`src/rtl/alu_sched_pkg.sv`:
```
`default_nettype none
// ============================================================================
//  Module      : alu_sched_pkg
//  Description : Shared types and constants for the lockstep ALU scheduler.
//                Holds the controller state encoding, the datapath widths
//                of the alu_xor_4 macro and the lane-compare helper.
//  Revision    : 1.0  initial release
// ============================================================================
package alu_sched_pkg;

    localparam int SEL_W  = 2;    // ALU op-select width
    localparam int DATA_W = 4;    // ALU operand / result width

    typedef enum logic [2:0] {
        IDLE  = 3'd0,
        ISSUE = 3'd1,
        WAIT  = 3'd2,
        CHECK = 3'd3,
        RESP  = 3'd4
    } state_t;

    // The two lanes disagree if any result bit differs or the carries differ.
    function automatic logic lane_mismatch(input logic [DATA_W-1:0] x,
                                           input logic              y);
        return (x != '0) || y;
    endfunction

endpackage
`default_nettype wire

```
`src/rtl/rr_arbiter.sv`:
```
`default_nettype none
// ============================================================================
//  Module      : rr_arbiter
//  Description : NREQ-wide round-robin arbiter (NREQ = 2..4). Offers a
//                one-hot grant to the first requester at or after the
//                pointer; the pointer moves past the winner only when the
//                grant is accepted.
//  Ports       : clk, rst          clock, synchronous active-high reset
//                i_req             request vector
//                i_accept          consumer takes the offered grant
//                o_grant           one-hot grant offer
//                o_grant_idx       binary index of the offered grant
//                o_grant_valid     some requester is offered
//  Revision    : 1.0  initial release
// ============================================================================
module rr_arbiter #(
    parameter int NREQ = 2
) (
    input  logic            clk,
    input  logic            rst,
    input  logic [NREQ-1:0] i_req,
    input  logic            i_accept,
    output logic [NREQ-1:0] o_grant,
    output logic [1:0]      o_grant_idx,
    output logic            o_grant_valid
);

    logic [1:0] r_ptr_q;
    logic [1:0] w_ptr_d;
    logic [2:0] w_dist;
    logic [2:0] w_best_dist;

    // Each active requester is ranked by its distance from the pointer
    // (modulo NREQ); the smallest distance wins.
    always_comb begin
        o_grant       = '0;
        o_grant_idx   = '0;
        o_grant_valid = 1'b0;
        w_dist        = '0;
        w_best_dist   = '0;
        w_ptr_d       = r_ptr_q;

        for (int i = 0; i < NREQ; i++) begin
            w_dist = 3'(i) + 3'(NREQ) - {1'b0, r_ptr_q};
            if (w_dist >= 3'(NREQ)) begin
                w_dist = w_dist - 3'(NREQ);
            end
            if (i_req[i] && (!o_grant_valid || (w_dist < w_best_dist))) begin
                o_grant_valid = 1'b1;
                w_best_dist   = w_dist;
                o_grant_idx   = 2'(i);
            end
        end

        for (int i = 0; i < NREQ; i++) begin
            o_grant[i] = o_grant_valid && (o_grant_idx == 2'(i));
        end

        if (i_accept && o_grant_valid) begin
            w_ptr_d = (o_grant_idx == 2'(NREQ - 1)) ? 2'd0 : o_grant_idx + 2'd1;
        end
    end

    always_ff @(posedge clk) begin
        if (rst) begin
            r_ptr_q <= '0;
        end else begin
            r_ptr_q <= w_ptr_d;
        end
    end

endmodule
`default_nettype wire

```
`src/rtl/alu_lockstep_sched.sv`:
```
`default_nettype none
// ============================================================================
//  Module      : alu_lockstep_sched
//  Description : Controller/arbiter for the dual-lane lockstep alu_xor_4
//                macro. Grants requesters round-robin, drives identical
//                operands into both lanes, checks the lane-compare outputs
//                after ALU_LAT cycles, retries on mismatch and returns the
//                result with a fault flag. Keeps a saturating mismatch
//                counter and a sticky fault flag.
//  Ports       : wb_clk_i, wb_rst_i        clock, sync active-high reset
//                req_valid_i/req_ready_o   request handshake (ready = grant)
//                req_a_i/req_b_i/req_sel_i packed per-requester operands
//                rsp_*                     response channel
//                alu_*_o / alu_*_i         lane operands and lane results
//                clr_err_i                 clears err_count_o/fault_sticky_o
//                err_count_o, fault_sticky_o  error status
//  Revision    : 1.0  initial release
// ============================================================================
module alu_lockstep_sched #(
    parameter int NREQ      = 2,
    parameter int ALU_LAT   = 1,
    parameter int MAX_RETRY = 2,
    parameter int ERR_W     = 8
) (
    input  logic              wb_clk_i,
    input  logic              wb_rst_i,
    input  logic [NREQ-1:0]   req_valid_i,
    output logic [NREQ-1:0]   req_ready_o,
    input  logic [4*NREQ-1:0] req_a_i,
    input  logic [4*NREQ-1:0] req_b_i,
    input  logic [2*NREQ-1:0] req_sel_i,
    output logic              rsp_valid_o,
    input  logic              rsp_ready_i,
    output logic [1:0]        rsp_id_o,
    output logic [3:0]        rsp_result_o,
    output logic              rsp_carry_o,
    output logic              rsp_fault_o,
    output logic [3:0]        alu_a0_o,
    output logic [3:0]        alu_b0_o,
    output logic [3:0]        alu_a1_o,
    output logic [3:0]        alu_b1_o,
    output logic [1:0]        alu_sel1_o,
    output logic [1:0]        alu_sel2_o,
    input  logic [3:0]        alu_out1_i,
    input  logic              alu_carry1_i,
    input  logic [3:0]        alu_x_i,
    input  logic              alu_y_i,
    input  logic              clr_err_i,
    output logic [ERR_W-1:0]  err_count_o,
    output logic              fault_sticky_o
);

    import alu_sched_pkg::*;

    localparam int                 RETRY_W     = $clog2(MAX_RETRY + 2);
    localparam logic [RETRY_W-1:0] C_MAX_RETRY = RETRY_W'(MAX_RETRY);
    localparam int                 WAIT_W      = 2;
    localparam logic [WAIT_W-1:0]  C_WAIT_LOAD = WAIT_W'(ALU_LAT - 1);

    state_t              r_state_q,  w_state_d;
    logic [1:0]          r_id_q,     w_id_d;
    logic [DATA_W-1:0]   r_a_q,      w_a_d;
    logic [DATA_W-1:0]   r_b_q,      w_b_d;
    logic [SEL_W-1:0]    r_sel_q,    w_sel_d;
    logic [DATA_W-1:0]   r_result_q, w_result_d;
    logic                r_carry_q,  w_carry_d;
    logic                r_fault_q,  w_fault_d;
    logic [RETRY_W-1:0]  r_retry_q,  w_retry_d;
    logic [WAIT_W-1:0]   r_wait_q,   w_wait_d;
    logic [ERR_W-1:0]    r_err_q,    w_err_d;
    logic                r_sticky_q, w_sticky_d;

    logic [NREQ-1:0]     w_arb_grant;
    logic [1:0]          w_arb_idx;
    logic                w_arb_valid;
    logic                w_accept;
    logic [DATA_W-1:0]   w_req_a;
    logic [DATA_W-1:0]   w_req_b;
    logic [SEL_W-1:0]    w_req_sel;
    logic                w_mismatch;
    logic                w_drive;

    // ------------------------------------------------------------------
    // Arbitration: a grant is only offered while idle and out of reset.
    // ------------------------------------------------------------------
    assign w_accept = (r_state_q == IDLE) && !wb_rst_i && w_arb_valid;

    rr_arbiter #(
        .NREQ (NREQ)
    ) u_rr_arbiter (
        .clk           (wb_clk_i),
        .rst           (wb_rst_i),
        .i_req         (req_valid_i),
        .i_accept      (w_accept),
        .o_grant       (w_arb_grant),
        .o_grant_idx   (w_arb_idx),
        .o_grant_valid (w_arb_valid)
    );

    assign req_ready_o = w_accept ? w_arb_grant : '0;

    // Select the granted requester's operands.
    always_comb begin
        w_req_a   = '0;
        w_req_b   = '0;
        w_req_sel = '0;
        for (int i = 0; i < NREQ; i++) begin
            if (w_arb_grant[i]) begin
                w_req_a   = req_a_i[i*DATA_W +: DATA_W];
                w_req_b   = req_b_i[i*DATA_W +: DATA_W];
                w_req_sel = req_sel_i[i*SEL_W +: SEL_W];
            end
        end
    end

    assign w_mismatch = lane_mismatch(alu_x_i, alu_y_i);

    // ------------------------------------------------------------------
    // Controller next-state logic.
    // ------------------------------------------------------------------
    always_comb begin
        w_state_d  = r_state_q;
        w_id_d     = r_id_q;
        w_a_d      = r_a_q;
        w_b_d      = r_b_q;
        w_sel_d    = r_sel_q;
        w_result_d = r_result_q;
        w_carry_d  = r_carry_q;
        w_fault_d  = r_fault_q;
        w_retry_d  = r_retry_q;
        w_wait_d   = r_wait_q;
        w_err_d    = r_err_q;
        w_sticky_d = r_sticky_q;

        case (r_state_q)
            IDLE: begin
                if (w_accept) begin
                    w_id_d    = w_arb_idx;
                    w_a_d     = w_req_a;
                    w_b_d     = w_req_b;
                    w_sel_d   = w_req_sel;
                    w_retry_d = '0;
                    w_state_d = ISSUE;
                end
            end

            ISSUE: begin
                // ISSUE is itself the first operand-stable cycle, so a
                // single-cycle ALU needs no WAIT cycles at all.
                w_wait_d  = C_WAIT_LOAD;
                w_state_d = (C_WAIT_LOAD == '0) ? CHECK : WAIT;
            end

            WAIT: begin
                w_wait_d = r_wait_q - WAIT_W'(1);
                if (r_wait_q <= WAIT_W'(1)) begin
                    w_state_d = CHECK;
                end
            end

            CHECK: begin
                if (w_mismatch && (r_err_q != '1)) begin
                    w_err_d = r_err_q + ERR_W'(1);
                end
                if (w_mismatch && (r_retry_q < C_MAX_RETRY)) begin
                    w_retry_d = r_retry_q + RETRY_W'(1);
                    w_state_d = ISSUE;
                end else begin
                    w_result_d = alu_out1_i;
                    w_carry_d  = alu_carry1_i;
                    w_fault_d  = w_mismatch;
                    if (w_mismatch) begin
                        w_sticky_d = 1'b1;
                    end
                    w_state_d = RESP;
                end
            end

            RESP: begin
                if (rsp_ready_i) begin
                    w_state_d = IDLE;
                end
            end

            default: begin
                w_state_d = IDLE;
            end
        endcase

        // Clearing wins over a same-cycle increment or fault report.
        if (clr_err_i) begin
            w_err_d    = '0;
            w_sticky_d = 1'b0;
        end
    end

    always_ff @(posedge wb_clk_i) begin
        if (wb_rst_i) begin
            r_state_q  <= IDLE;
            r_id_q     <= '0;
            r_a_q      <= '0;
            r_b_q      <= '0;
            r_sel_q    <= '0;
            r_result_q <= '0;
            r_carry_q  <= 1'b0;
            r_fault_q  <= 1'b0;
            r_retry_q  <= '0;
            r_wait_q   <= '0;
            r_err_q    <= '0;
            r_sticky_q <= 1'b0;
        end else begin
            r_state_q  <= w_state_d;
            r_id_q     <= w_id_d;
            r_a_q      <= w_a_d;
            r_b_q      <= w_b_d;
            r_sel_q    <= w_sel_d;
            r_result_q <= w_result_d;
            r_carry_q  <= w_carry_d;
            r_fault_q  <= w_fault_d;
            r_retry_q  <= w_retry_d;
            r_wait_q   <= w_wait_d;
            r_err_q    <= w_err_d;
            r_sticky_q <= w_sticky_d;
        end
    end

    // ------------------------------------------------------------------
    // Outputs. Lane operands stay driven through CHECK so that the lanes
    // still see the same inputs at the sampling point.
    // ------------------------------------------------------------------
    assign w_drive = (r_state_q == ISSUE) || (r_state_q == WAIT) ||
                     (r_state_q == CHECK);

    assign alu_a0_o   = w_drive ? r_a_q   : '0;
    assign alu_a1_o   = w_drive ? r_a_q   : '0;
    assign alu_b0_o   = w_drive ? r_b_q   : '0;
    assign alu_b1_o   = w_drive ? r_b_q   : '0;
    assign alu_sel1_o = w_drive ? r_sel_q : '0;
    assign alu_sel2_o = w_drive ? r_sel_q : '0;

    assign rsp_valid_o    = (r_state_q == RESP);
    assign rsp_id_o       = r_id_q;
    assign rsp_result_o   = r_result_q;
    assign rsp_carry_o    = r_carry_q;
    assign rsp_fault_o    = r_fault_q;
    assign err_count_o    = r_err_q;
    assign fault_sticky_o = r_sticky_q;

endmodule
`default_nettype wire

```
`config.mk`:
```
export PLATFORM = asap7
export DESIGN_NAME = alu_lockstep_sched
export DESIGN_NICKNAME = d
export VERILOG_FILES = /design/src/rtl/alu_sched_pkg.sv /design/src/rtl/rr_arbiter.sv /design/src/rtl/alu_lockstep_sched.sv
export SDC_FILE = /design/constraint.sdc
export NUM_CORES = 1
export LEC_CHECK = 0
export ABC_AREA = 0
export BUFFER_PORTS_ARGS = -buffer_cell BUFx2_ASAP7_75t_R
export CAP_MARGIN = 10
export CELL_PAD_IN_SITES_DETAIL_PLACEMENT = 1
export CELL_PAD_IN_SITES_GLOBAL_PLACEMENT = 2
export CORE_MARGIN = 1
export CORE_UTILIZATION = 33
export CORNER = TC
export DETAILED_ROUTE_END_ITERATION = 16
export HOLD_SLACK_MARGIN = 10.0
export PLACE_DENSITY = 0.91
export SETUP_SLACK_MARGIN = 10.0
export SLEW_MARGIN = 30
export SYNTH_ARGS = -nofsm -noshare
export SYNTH_HDL_FRONTEND = slang
export SYNTH_SLANG_ARGS = --single-unit
```
`constraint.sdc`:
```
# times in ps, capacitances in fF
create_clock -name wb_clk_i -period 430 [get_ports wb_clk_i]
set_clock_uncertainty 15 [all_clocks]
set_input_delay 0 -clock wb_clk_i [delete_from_list [all_inputs] [get_ports wb_clk_i]]
set_output_delay 0 -clock wb_clk_i [all_outputs]
set_load 0.5 [all_outputs]
```
==> results of run 1 <==
-- per-stage QoR --
step / power (uW) / setup slack (ps)
6_report: 297.2 / 83.70
5_1_grt: 307.2 / 69.10
4_1_cts: 298.7 / 81.20
3_5_place_dp: 206.0 / 140.1
3_3_place_gp: 205.1 / 144.5
2_1_floorplan: 194.3 / 191.0
-- repair_timing --
item,4_1_cts,5_1_grt
hold buffers,71,0
hold endpoints to repair,29,0
resized for setup,0,0
setup endpoints to repair,0,0
-- tightest hold or removal path, delay by kind of cell --
kind	cells	cell delay, ps
simple gates	2	48
compound gates	1	36
buf+inv	1	13
-- cell usage after synthesis --
cell type              n  area, um^2
BUFx6f_ASAP7_75t_R     3      0.4374
BUFx3_ASAP7_75t_R      2      0.1750
OR2x2_ASAP7_75t_R      1     0.08748
AO32x1_ASAP7_75t_R     1      0.1166
AND3x1_ASAP7_75t_R     9      0.7873
AND2x2_ASAP7_75t_R     4      0.3499
NAND2x1_ASAP7_75t_R   21       1.837
XOR2x2_ASAP7_75t_R     1      0.1604
AO211x2_ASAP7_75t_R    1      0.2333
AOI211x1_ASAP7_75t_R   1      0.1750
DFFHQNx1_ASAP7_75t_R  34       9.914
AO21x1_ASAP7_75t_R    19       1.662
OA211x2_ASAP7_75t_R   31       3.616
AND4x1_ASAP7_75t_R     4      0.4082
OR5x1_ASAP7_75t_R      2      0.2333
OAI21x1_ASAP7_75t_R    5      0.5832
NAND3x1_ASAP7_75t_R    1      0.1604
BUFx2_ASAP7_75t_R     16       1.166
OA21x2_ASAP7_75t_R     8      0.8165
OR4x1_ASAP7_75t_R      3      0.3062
NOR2x1_ASAP7_75t_R    17       1.487
TIELOx1_ASAP7_75t_R    1     0.04374
OR5x2_ASAP7_75t_R      1      0.1312
AND4x2_ASAP7_75t_R     1      0.1166
OR3x1_ASAP7_75t_R      3      0.2624
INVx1_ASAP7_75t_R     27       1.181
AOI21x1_ASAP7_75t_R    5      0.5832
BUFx4f_ASAP7_75t_R     2      0.2333
NAND3x2_ASAP7_75t_R    1      0.2916
-- power by group --
part	internal [uW]	switching [uW]
clock network	48.8	33.2
registers	109	12.0
logic	50.5	43.3
-- layout make-up --
| cell class | count | area [um^2] | share of cell area (%) |
|---|---|---|---|
| Timing Repair Buffer | 145 | 10.57 | 26.99 |
| Tie cell | 1 | 0.04374 | 0.1117 |
| Clock buffer | 8 | 1.123 | 2.867 |
| Multi-Input combinational cell | 140 | 14.41 | 36.78 |
| Sequential cell | 34 | 9.914 | 25.32 |
| Inverter | 27 | 1.181 | 3.016 |
| Tap cell | 66 | 1.925 | 4.914 |
-- registers in the layout (all words and copies together), names as in the netlist, 2 cells and up --
signal,cells
err_count_o,8
r_a_q,4
r_b_q,4
rsp_result_o,4
r_state_q,3
r_retry_q,2
r_sel_q,2
r_wait_q,2
-- routing by layer --
metal / global-route usage (%) / wire length, um
M6: 0 / 0
M5: 3.155 / 39
M7: 0 / 0
M3: 14.58 / 342
M2: 12.92 / 237
M4: 2.547 / 52
-- worst paths after layout --
kind / endpoint / cells past startpoint / slack [ps] / start
max: alu_b0_o[2] / 3 / 84 / r_state_q[2]
min reg2reg: r_retry_q[0] / 2 / 45 / r_retry_q[0]
min: err_count_o[1] / 4 / 12 / alu_x_i[3]
max reg2reg: rsp_result_o[0] / 5 / 122 / r_state_q[2]
-- kinds of logic (layout without fill, tap and decap cells) --
kind of cell    count (synthesis)  after routing  share of synthesized area, %
xor+xnor                        1              1                        0.5820
buf+inv                        50            180                         11.59
compound gates                 71             71                         28.25
other cells                     1              1                        0.1587
flops                          34             34                         35.98
simple gates                   68             68                         23.44
==> impl_metrics.xml, run 1 <==
<?xml version="1.0" encoding="UTF-8"?>
<metrics>
  <group name="status">
    <metric name="status" unit="">finished, final reports clean</metric>
  </group>
  <group name="setup_path">
    <metric name="timing.setup.critical_path_class" unit="">flip-flop to primary output</metric>
    <metric name="critical_path.top_delay_family" unit="">simple AND/OR/NAND/NOR gates</metric>
    <metric name="worst-path-max-fanout" unit="">17</metric>
    <metric name="crit_path_end_kind" unit="">primary output</metric>
    <metric name="worstSetupStartpointType" unit="">flip-flop</metric>
    <metric name="worst-path-buf-inv" unit="">1</metric>
    <metric name="worst_path_largest_cell_delay" unit="ps">117</metric>
    <metric name="cp_data_required_time" unit="ps">415</metric>
    <metric name="crit_slowest_cell" unit="">DFFHQNx1_ASAP7_75t_R</metric>
    <metric name="critical_path_arrival" unit="ps">331</metric>
    <metric name="timing.critical_path.cells" unit="">NAND2x1 -&gt; NOR2x1 -&gt; BUFx2</metric>
  </group>
  <group name="clock_network">
    <metric name="root_buffer_selected_by_cts" unit="">BUFx2_ASAP7_75t_R</metric>
    <metric name="tritoncts_clock_tree" unit="">done</metric>
    <metric name="cts-buffers-inserted" unit="">5</metric>
    <metric name="cts_htree_levels" unit="">2</metric>
    <metric name="clockBufferDepth" unit="">2</metric>
    <metric name="cts.reportedPaths.clkPinSlew" unit="ps">35</metric>
    <metric name="clock-sinks" unit="">34</metric>
    <metric name="clkLatencyLatePin" unit="ps">52</metric>
    <metric name="cts_setup_buffers" unit="">0</metric>
  </group>
  <group name="cells_and_area">
    <metric name="finalCoreUtilization" unit="%">48.45</metric>
    <metric name="antenna_cells_inserted" unit="">0</metric>
    <metric name="design_area" unit="um^2">39.16</metric>
    <metric name="finalNetCount" unit="">390</metric>
    <metric name="area_growth" unit="%">42.12</metric>
    <metric name="fin_cells" unit="">421</metric>
    <metric name="drive_gt1_share" unit="%">56.90</metric>
    <metric name="final_cell_mix" unit="">BUFx2_ASAP7_75t_R, DFFHQNx1_ASAP7_75t_R, OA211x2_ASAP7_75t_R, INVx1_ASAP7_75t_R, NAND2x1_ASAP7_75t_R</metric>
    <metric name="layout.cells.most_common" unit="">BUFx2_ASAP7_75t_R</metric>
    <metric name="n_fill_cell" unit="">599</metric>
  </group>
  <group name="sta">
    <metric name="slew-limit-headroom" unit="%">46.11</metric>
    <metric name="achievable_frequency" unit="MHz">2888</metric>
    <metric name="timing.final.crit_share" unit="%">80.54</metric>
    <metric name="finalHoldWorstSlack" unit="ps">12.20</metric>
    <metric name="finalHoldViolations" unit="">0</metric>
    <metric name="setup_violations_final" unit="">0</metric>
    <metric name="tightest_slew" unit="ps">172.5</metric>
    <metric name="totalNegativeSetupSlack" unit="ps">0</metric>
    <metric name="timing.final.max_slew_violations" unit="">0</metric>
    <metric name="grt_setup_unrepaired" unit="">no</metric>
    <metric name="min_period" unit="ps">346.3</metric>
  </group>
  <group name="global_routing">
    <metric name="grt_overflow" unit="">0</metric>
    <metric name="overall_fraction_of_global_route_tracks_in_use" unit="%">6.843</metric>
    <metric name="grt_first_pass_wirelength" unit="um">1110</metric>
    <metric name="grt_pass1_vias" unit="">2536</metric>
    <metric name="maximum_number_of_pins_on_one_net_before_global_route_repair" unit="">26</metric>
  </group>
  <group name="floorplanning">
    <metric name="placeableCoreArea" unit="um^2">80.83</metric>
    <metric name="rows" unit="">33</metric>
    <metric name="num_io_pins" unit="">76</metric>
    <metric name="die_height" unit="um">11.14</metric>
    <metric name="die_w" unit="um">11.14</metric>
    <metric name="die_area" unit="um^2">124.1</metric>
    <metric name="start_util" unit="%">34.09</metric>
  </group>
  <group name="drt">
    <metric name="ant_nets" unit="">0</metric>
    <metric name="routed_via_density" unit="">5.789</metric>
    <metric name="drc_violations_left" unit="">0</metric>
    <metric name="drt-initial-drc-count" unit="">62</metric>
    <metric name="wl_per_cell" unit="um">1.594</metric>
    <metric name="drt-total-wl" unit="um">671</metric>
    <metric name="vias" unit="">2437</metric>
    <metric name="dr.pass1.iters" unit="">2</metric>
  </group>
  <group name="yosys">
    <metric name="postSynthCellCount" unit="">225</metric>
    <metric name="average_cell_area_after_synthesis" unit="um^2">0.1225</metric>
    <metric name="seq_area_frac_synth" unit="%">35.98</metric>
    <metric name="mappedNetlistArea" unit="um^2">27.56</metric>
    <metric name="synth.ff_latch_count" unit="">34</metric>
    <metric name="synthesis.yosys.warnings" unit="">1</metric>
    <metric name="synth.distinct_cells" unit="">29</metric>
    <metric name="syn_nets" unit="">261</metric>
  </group>
  <group name="power_and_ir_drop">
    <metric name="peak_ir_drop_on_the_vdd_network" unit="mV">1.925</metric>
    <metric name="leakage" unit="uW">0.03599</metric>
    <metric name="power_per_standard_cell_area" unit="nW/um^2">7590</metric>
  </group>
  <group name="placement">
    <metric name="hpwl" unit="um">460.5</metric>
    <metric name="placed_instance_area" unit="um^2">32.86</metric>
    <metric name="gp_congestion" unit="">0.5065</metric>
    <metric name="port-buffer-count" unit="">74</metric>
    <metric name="place.detailed.instances" unit="">342</metric>
  </group>
  <group name="flow_run">
    <metric name="drv_cap" unit="">0</metric>
  </group>
  <group name="min_path">
    <metric name="hp-class" unit="">input port to flip-flop</metric>
  </group>
</metrics>
No activity file was read; power rests on OpenSTA's default activity.
==> run 2: changes to the inputs <==
--- a/config.mk
+++ b/config.mk
@@ -11,11 +11,11 @@
 export CELL_PAD_IN_SITES_DETAIL_PLACEMENT = 1
 export CELL_PAD_IN_SITES_GLOBAL_PLACEMENT = 2
 export CORE_MARGIN = 1
-export CORE_UTILIZATION = 33
+export CORE_UTILIZATION = 31
 export CORNER = TC
 export DETAILED_ROUTE_END_ITERATION = 16
 export HOLD_SLACK_MARGIN = 10.0
-export PLACE_DENSITY = 0.91
+export PLACE_DENSITY = 0.87
 export SETUP_SLACK_MARGIN = 10.0
 export SLEW_MARGIN = 30
 export SYNTH_ARGS = -nofsm -noshare
==> constraint.sdc (replaced) <==
# times in ps, capacitances in fF
create_clock -name wb_clk_i -period 320 [get_ports wb_clk_i]
set_clock_uncertainty 15 [all_clocks]
set_input_delay 0 -clock wb_clk_i [delete_from_list [all_inputs] [get_ports wb_clk_i]]
set_output_delay 0 -clock wb_clk_i [all_outputs]
set_load 0.5 [all_outputs]
==> impl_metrics.xml, run 2 (synthesis gave the netlist of run 1 again) <==
<?xml version="1.0" encoding="UTF-8"?>
<metrics>
  <group name="status">
    <metric name="status" unit="">finished, final reports clean</metric>
  </group>
  <group name="sta">
    <metric name="setup_violations_final" unit="">0</metric>
    <metric name="tightest_slew" unit="ps">103.4</metric>
    <metric name="achievable_frequency" unit="MHz">3418</metric>
    <metric name="finalHoldViolations" unit="">0</metric>
    <metric name="timing.final.crit_share" unit="%">91.42</metric>
    <metric name="timing.final.max_slew_violations" unit="">0</metric>
    <metric name="min_period" unit="ps">292.5</metric>
    <metric name="totalNegativeSetupSlack" unit="ps">0</metric>
    <metric name="grt_setup_unrepaired" unit="">no</metric>
    <metric name="finalHoldWorstSlack" unit="ps">12.22</metric>
    <metric name="slew-limit-headroom" unit="%">67.70</metric>
  </group>
  <group name="cells_and_area">
    <metric name="drive_gt1_share" unit="%">57.54</metric>
    <metric name="finalNetCount" unit="">393</metric>
    <metric name="n_fill_cell" unit="">621</metric>
    <metric name="layout.cells.most_common" unit="">BUFx2_ASAP7_75t_R</metric>
    <metric name="final_cell_mix" unit="">BUFx2_ASAP7_75t_R, DFFHQNx1_ASAP7_75t_R, OA211x2_ASAP7_75t_R, INVx1_ASAP7_75t_R, NAND2x1_ASAP7_75t_R</metric>
    <metric name="area_growth" unit="%">42.17</metric>
    <metric name="largest_register_ffs" unit="">8</metric>
    <metric name="antenna_cells_inserted" unit="">0</metric>
  </group>
  <group name="global_routing">
    <metric name="maximum_number_of_pins_on_one_net_before_global_route_repair" unit="">23</metric>
    <metric name="grt_first_pass_wirelength" unit="um">1089</metric>
    <metric name="grt_overflow" unit="">0</metric>
    <metric name="overall_fraction_of_global_route_tracks_in_use" unit="%">6.181</metric>
    <metric name="grt_pass1_vias" unit="">2533</metric>
  </group>
  <group name="floorplanning">
    <metric name="die_area" unit="um^2">130.6</metric>
    <metric name="die_w" unit="um">11.43</metric>
    <metric name="num_io_pins" unit="">76</metric>
    <metric name="die_height" unit="um">11.43</metric>
    <metric name="rows" unit="">34</metric>
    <metric name="placeableCoreArea" unit="um^2">86.26</metric>
    <metric name="start_util" unit="%">31.95</metric>
  </group>
  <group name="min_path">
    <metric name="hold-path-endpoint" unit="">err_count_o[1]</metric>
    <metric name="hp-class" unit="">input port to flip-flop</metric>
    <metric name="hold_path.startpoint" unit="">alu_x_i[3]</metric>
    <metric name="worst_hold_path_cells" unit="">4</metric>
  </group>
  <group name="setup_path">
    <metric name="reg2reg_depth" unit="">4</metric>
    <metric name="critical_path.reg2reg.endpoint" unit="">r_sel_q[0]</metric>
    <metric name="worstSetupStartpointType" unit="">flip-flop</metric>
    <metric name="cp_data_required_time" unit="ps">305</metric>
    <metric name="critical_path_arrival" unit="ps">278</metric>
    <metric name="r2r_setup_slack" unit="ps">42</metric>
    <metric name="crit_path_end_kind" unit="">primary output</metric>
    <metric name="timing.setup.critical_path_class" unit="">flip-flop to primary output</metric>
    <metric name="worst_reg2reg_path_startpoint" unit="">r_state_q[1]</metric>
    <metric name="worst-path-max-fanout" unit="">11</metric>
  </group>
  <group name="drt">
    <metric name="m2Wirelength" unit="um">257</metric>
    <metric name="m3_length" unit="um">301</metric>
    <metric name="drt-total-wl" unit="um">646</metric>
    <metric name="dr_wl_m4" unit="um">49</metric>
    <metric name="ant_nets" unit="">0</metric>
    <metric name="wl_per_cell" unit="um">1.516</metric>
    <metric name="drc_violations_left" unit="">0</metric>
    <metric name="vias" unit="">2422</metric>
    <metric name="dr.pass1.iters" unit="">3</metric>
    <metric name="routed_via_density" unit="">5.685</metric>
    <metric name="dr.max_layer_used" unit="">M5</metric>
    <metric name="drt-initial-drc-count" unit="">55</metric>
  </group>
  <group name="power_and_ir_drop">
    <metric name="peak_ir_drop_on_the_vdd_network" unit="mV">2.459</metric>
    <metric name="leakage" unit="uW">0.03583</metric>
    <metric name="power_per_standard_cell_area" unit="nW/um^2">9493</metric>
  </group>
  <group name="clock_network">
    <metric name="cts.reportedPaths.clkPinSlew" unit="ps">33</metric>
    <metric name="clock-sinks" unit="">34</metric>
    <metric name="clockBufferDepth" unit="">2</metric>
    <metric name="root_buffer_selected_by_cts" unit="">BUFx2_ASAP7_75t_R</metric>
    <metric name="cts_htree_levels" unit="">2</metric>
    <metric name="clkLatencyLatePin" unit="ps">52</metric>
    <metric name="cts_setup_buffers" unit="">0</metric>
    <metric name="cts-buffers-inserted" unit="">5</metric>
    <metric name="tritoncts_clock_tree" unit="">done</metric>
  </group>
  <group name="placement">
    <metric name="port-buffer-count" unit="">74</metric>
    <metric name="gp_congestion" unit="">0.5119</metric>
    <metric name="hpwl" unit="um">474.6</metric>
  </group>
  <group name="flow_run">
    <metric name="drv_cap" unit="">0</metric>
  </group>
</metrics>
[run 2: cell types whose count changed in the layout (fill, tap and decap cells not counted)]
cell,change
BUFx3_ASAP7_75t_R,+3
NAND2x1_ASAP7_75t_R,-1
NAND2x2_ASAP7_75t_R,+1
BUFx24_ASAP7_75t_R,-1
BUFx2_ASAP7_75t_R,+1
[run 2: repair_timing]
action / 4_1_cts / 5_1_grt
hold buffers: 71 / 0
hold endpoints to repair: 31 / 0
endpoints found under the setup margin: 20 / 0
resized for setup: 1 / 0
[run 2: critical path, stage by stage (launching register included)]
cell and delay (ps):
DFFHQNx1_ASAP7_75t_R 88, BUFx3_ASAP7_75t_R 47, NAND2x2_ASAP7_75t_R 39, NOR2x1_ASAP7_75t_R 24, BUFx2_ASAP7_75t_R 25
[run 2: final cells by class]
class / count / area (um^2) / share of cell area (%)
tie: 1 / 0.04374 / 0.1116
clock buffer: 8 / 0.7582 / 1.935
inverter: 27 / 1.181 / 3.015
sequential: 34 / 9.914 / 25.31
tap: 68 / 1.983 / 5.061
multi-input combinational: 140 / 14.46 / 36.92
timing repair buffer: 148 / 10.83 / 27.65
[run 2: where the power goes]
group / total, uW / internal (uW) / leakage (uW) / switching, uW
clock: 80.0 / 37.6 / 0.000853 / 42.4
combinational: 131 / 69.5 / 0.0274 / 61.3
sequential: 161 / 147 / 0.00754 / 14.1
total: 372 / 254 / 0.0358 / 118
[run 2: worst max-delay path by stage]
stage | from | to | depth (start not counted)
after floorplan | err_count_o[2] | err_count_o[2] | 4
after global placement | r_state_q[1] | r_sel_q[1] | 3
after detailed placement | r_state_q[1] | r_b_q[2] | 3
after CTS | r_state_q[2] | alu_b1_o[0] | 4
after global routing | r_state_q[2] | alu_b1_o[0] | 4
final | r_state_q[2] | alu_b0_o[2] | 4
[run 2: metal layers]
metal / track usage, % / up-vias
M3: 12.34 / 123
M7: 0 / -
M4: 2.254 / 43
M1: - / 1031
M6: 0 / 0
M5: 3.047 / 0
M2: 12.64 / 1225
[run 2: per-stage QoR]
stage	instance area, um^2	utilization (%)	power [uW]	worst slack (ps)	instances
2_1_floorplan	27.56	-	261.1	81.01	225
3_3_place_gp	33.18	38.47	277.5	51.40	347
3_5_place_dp	33.18	38.47	278.6	46.36	347
4_1_cts	39.18	45.42	373.5	26.10	426
5_1_grt	39.18	45.42	385.5	14.73	426
6_report	39.18	45.42	371.9	27.47	426
==> run 3: changes to the inputs <==
--- a/config.mk
+++ b/config.mk
@@ -11,11 +11,11 @@
 export CELL_PAD_IN_SITES_DETAIL_PLACEMENT = 1
 export CELL_PAD_IN_SITES_GLOBAL_PLACEMENT = 2
 export CORE_MARGIN = 1
-export CORE_UTILIZATION = 31
+export CORE_UTILIZATION = 33
 export CORNER = TC
 export DETAILED_ROUTE_END_ITERATION = 16
 export HOLD_SLACK_MARGIN = 10.0
-export PLACE_DENSITY = 0.87
+export PLACE_DENSITY = 0.91
 export SETUP_SLACK_MARGIN = 10.0
 export SLEW_MARGIN = 30
 export SYNTH_ARGS = -nofsm -noshare
==> constraint.sdc (replaced) <==
# times in ps, capacitances in fF
create_clock -name wb_clk_i -period 355 [get_ports wb_clk_i]
set_clock_uncertainty 15 [all_clocks]
set_input_delay 0 -clock wb_clk_i [delete_from_list [all_inputs] [get_ports wb_clk_i]]
set_output_delay 0 -clock wb_clk_i [all_outputs]
set_load 0.5 [all_outputs]
==> impl_metrics.xml, run 3 (synthesis gave the netlist of run 1 again) <==
<?xml version="1.0" encoding="UTF-8"?>
<metrics>
  <group name="cells_and_area">
    <metric name="final_cell_mix" unit="">BUFx2_ASAP7_75t_R, DFFHQNx1_ASAP7_75t_R, OA211x2_ASAP7_75t_R, INVx1_ASAP7_75t_R, NAND2x1_ASAP7_75t_R</metric>
    <metric name="layout.cells.most_common" unit="">BUFx2_ASAP7_75t_R</metric>
    <metric name="drive_gt1_share" unit="%">57.26</metric>
    <metric name="largest_register_ffs" unit="">8</metric>
    <metric name="finalNetCount" unit="">393</metric>
    <metric name="antenna_cells_inserted" unit="">0</metric>
    <metric name="area_growth" unit="%">41.69</metric>
  </group>
  <group name="drt">
    <metric name="dr.pass1.iters" unit="">4</metric>
    <metric name="drt-total-wl" unit="um">670</metric>
    <metric name="vias" unit="">2486</metric>
    <metric name="drt-initial-drc-count" unit="">77</metric>
    <metric name="wl_per_cell" unit="um">1.580</metric>
    <metric name="drc_violations_left" unit="">0</metric>
    <metric name="routed_via_density" unit="">5.863</metric>
    <metric name="ant_nets" unit="">0</metric>
  </group>
  <group name="sta">
    <metric name="setup_violations_final" unit="">0</metric>
    <metric name="finalHoldViolations" unit="">0</metric>
    <metric name="totalNegativeSetupSlack" unit="ps">0</metric>
    <metric name="tightest_slew" unit="ps">120.0</metric>
    <metric name="timing.final.crit_share" unit="%">92.12</metric>
    <metric name="timing.final.max_slew_violations" unit="">0</metric>
    <metric name="grt_setup_unrepaired" unit="">no</metric>
    <metric name="achievable_frequency" unit="MHz">3058</metric>
    <metric name="slew-limit-headroom" unit="%">62.51</metric>
    <metric name="setup_ws" unit="ps">27.99</metric>
    <metric name="finalHoldWorstSlack" unit="ps">14.31</metric>
    <metric name="min_period" unit="ps">327.0</metric>
  </group>
  <group name="floorplanning">
    <metric name="die_w" unit="um">11.14</metric>
    <metric name="start_util" unit="%">34.09</metric>
    <metric name="rows" unit="">33</metric>
    <metric name="num_io_pins" unit="">76</metric>
    <metric name="die_height" unit="um">11.14</metric>
    <metric name="placeableCoreArea" unit="um^2">80.83</metric>
    <metric name="die_area" unit="um^2">124.1</metric>
  </group>
  <group name="setup_path">
    <metric name="worstSetupStartpointType" unit="">flip-flop</metric>
    <metric name="cp_data_required_time" unit="ps">340</metric>
    <metric name="worst-path-max-fanout" unit="">10</metric>
    <metric name="critical_path_arrival" unit="ps">312</metric>
    <metric name="crit_path_end_kind" unit="">primary output</metric>
    <metric name="timing.setup.critical_path_class" unit="">flip-flop to primary output</metric>
  </group>
  <group name="power_and_ir_drop">
    <metric name="leakage" unit="uW">0.03578</metric>
    <metric name="power_per_standard_cell_area" unit="nW/um^2">8533</metric>
    <metric name="peak_ir_drop_on_the_vdd_network" unit="mV">2.368</metric>
  </group>
  <group name="global_routing">
    <metric name="grt_overflow" unit="">0</metric>
    <metric name="maximum_number_of_pins_on_one_net_before_global_route_repair" unit="">25</metric>
    <metric name="grt_first_pass_wirelength" unit="um">1088</metric>
    <metric name="overall_fraction_of_global_route_tracks_in_use" unit="%">6.777</metric>
    <metric name="grt_pass1_vias" unit="">2582</metric>
  </group>
  <group name="clock_network">
    <metric name="cts_htree_levels" unit="">2</metric>
    <metric name="clkLatencyLatePin" unit="ps">52</metric>
    <metric name="clockBufferDepth" unit="">2</metric>
    <metric name="tritoncts_clock_tree" unit="">done</metric>
    <metric name="cts-buffers-inserted" unit="">5</metric>
    <metric name="root_buffer_selected_by_cts" unit="">BUFx2_ASAP7_75t_R</metric>
    <metric name="clock-sinks" unit="">34</metric>
    <metric name="cts_setup_buffers" unit="">0</metric>
    <metric name="cts.reportedPaths.clkPinSlew" unit="ps">32</metric>
  </group>
  <group name="placement">
    <metric name="place_ws" unit="ps">69.64</metric>
    <metric name="gp_congestion" unit="">0.5082</metric>
    <metric name="hpwl" unit="um">460.1</metric>
    <metric name="port-buffer-count" unit="">74</metric>
  </group>
  <group name="flow_run">
    <metric name="drv_cap" unit="">0</metric>
  </group>
  <group name="status">
    <metric name="status" unit="">finished, final reports clean</metric>
  </group>
  <group name="min_path">
    <metric name="hp-class" unit="">input port to flip-flop</metric>
  </group>
</metrics>
[run 3: metrics by stage]
| step | cell area [um^2] | utilization (%) | instances | total power [uW] |
|---|---|---|---|---|
| 2_1_floorplan | 27.56 | - | 225 | 235.4 |
| 3_3_place_gp | 33.04 | 40.87 | 344 | 248.8 |
| 3_5_place_dp | 33.04 | 40.87 | 344 | 249.3 |
| 4_1_cts | 38.90 | 48.12 | 422 | 333.9 |
| 5_1_grt | 39.05 | 48.30 | 424 | 345.4 |
| 6_report | 39.05 | 48.30 | 424 | 333.2 |
[run 3: metal layers]
layer,vias up,GRT usage [%],routed length [um]
M7,-,0,0
M6,0,0,0
M5,0,3.867,46
M4,53,3.037,59
M3,121,14.13,332
M2,1282,12.06,232
M1,1030,-,-
[run 3: repair_timing]
| action | 4_1_cts | 5_1_grt |
|---|---|---|
| hold buffers | 70 | 2 |
| hold endpoints to repair | 30 | 1 |
| resized for setup | 0 | 0 |
[run 3: final cells by class]
cell class                      instances  area, um^2
Fill cell                             623       41.79
Sequential cell                        34       9.914
Inverter                               27       1.181
Timing Repair Buffer                  148       10.82
Multi-Input combinational cell        140       14.41
Clock buffer                            8      0.7582
Tie cell                                1     0.04374
Tap cell                               66       1.925
[run 3: final timing paths]
path                 from            to  slack, ps  cells after the start
max reg2reg  r_state_q[0]      r_b_q[3]         66                      3
min reg2reg  r_retry_q[0]  r_retry_q[0]         45                      2
max          r_state_q[0]   alu_a0_o[0]         28                      4
min            alu_x_i[0]  r_retry_q[0]         14                      4
[run 3: critical path: stages (launching register included)]
cell and delay [ps]:
DFFHQNx1_ASAP7_75t_R 91, NAND2x1_ASAP7_75t_R 40, NAND2x1_ASAP7_75t_R 68, NOR2x1_ASAP7_75t_R 32, BUFx2_ASAP7_75t_R 28
[run 3: power by group]
group / switching, uW / internal (uW)
logic: 52.5 / 61.3
registers: 14.4 / 133
clock network: 38.5 / 33.9
total: 105 / 228
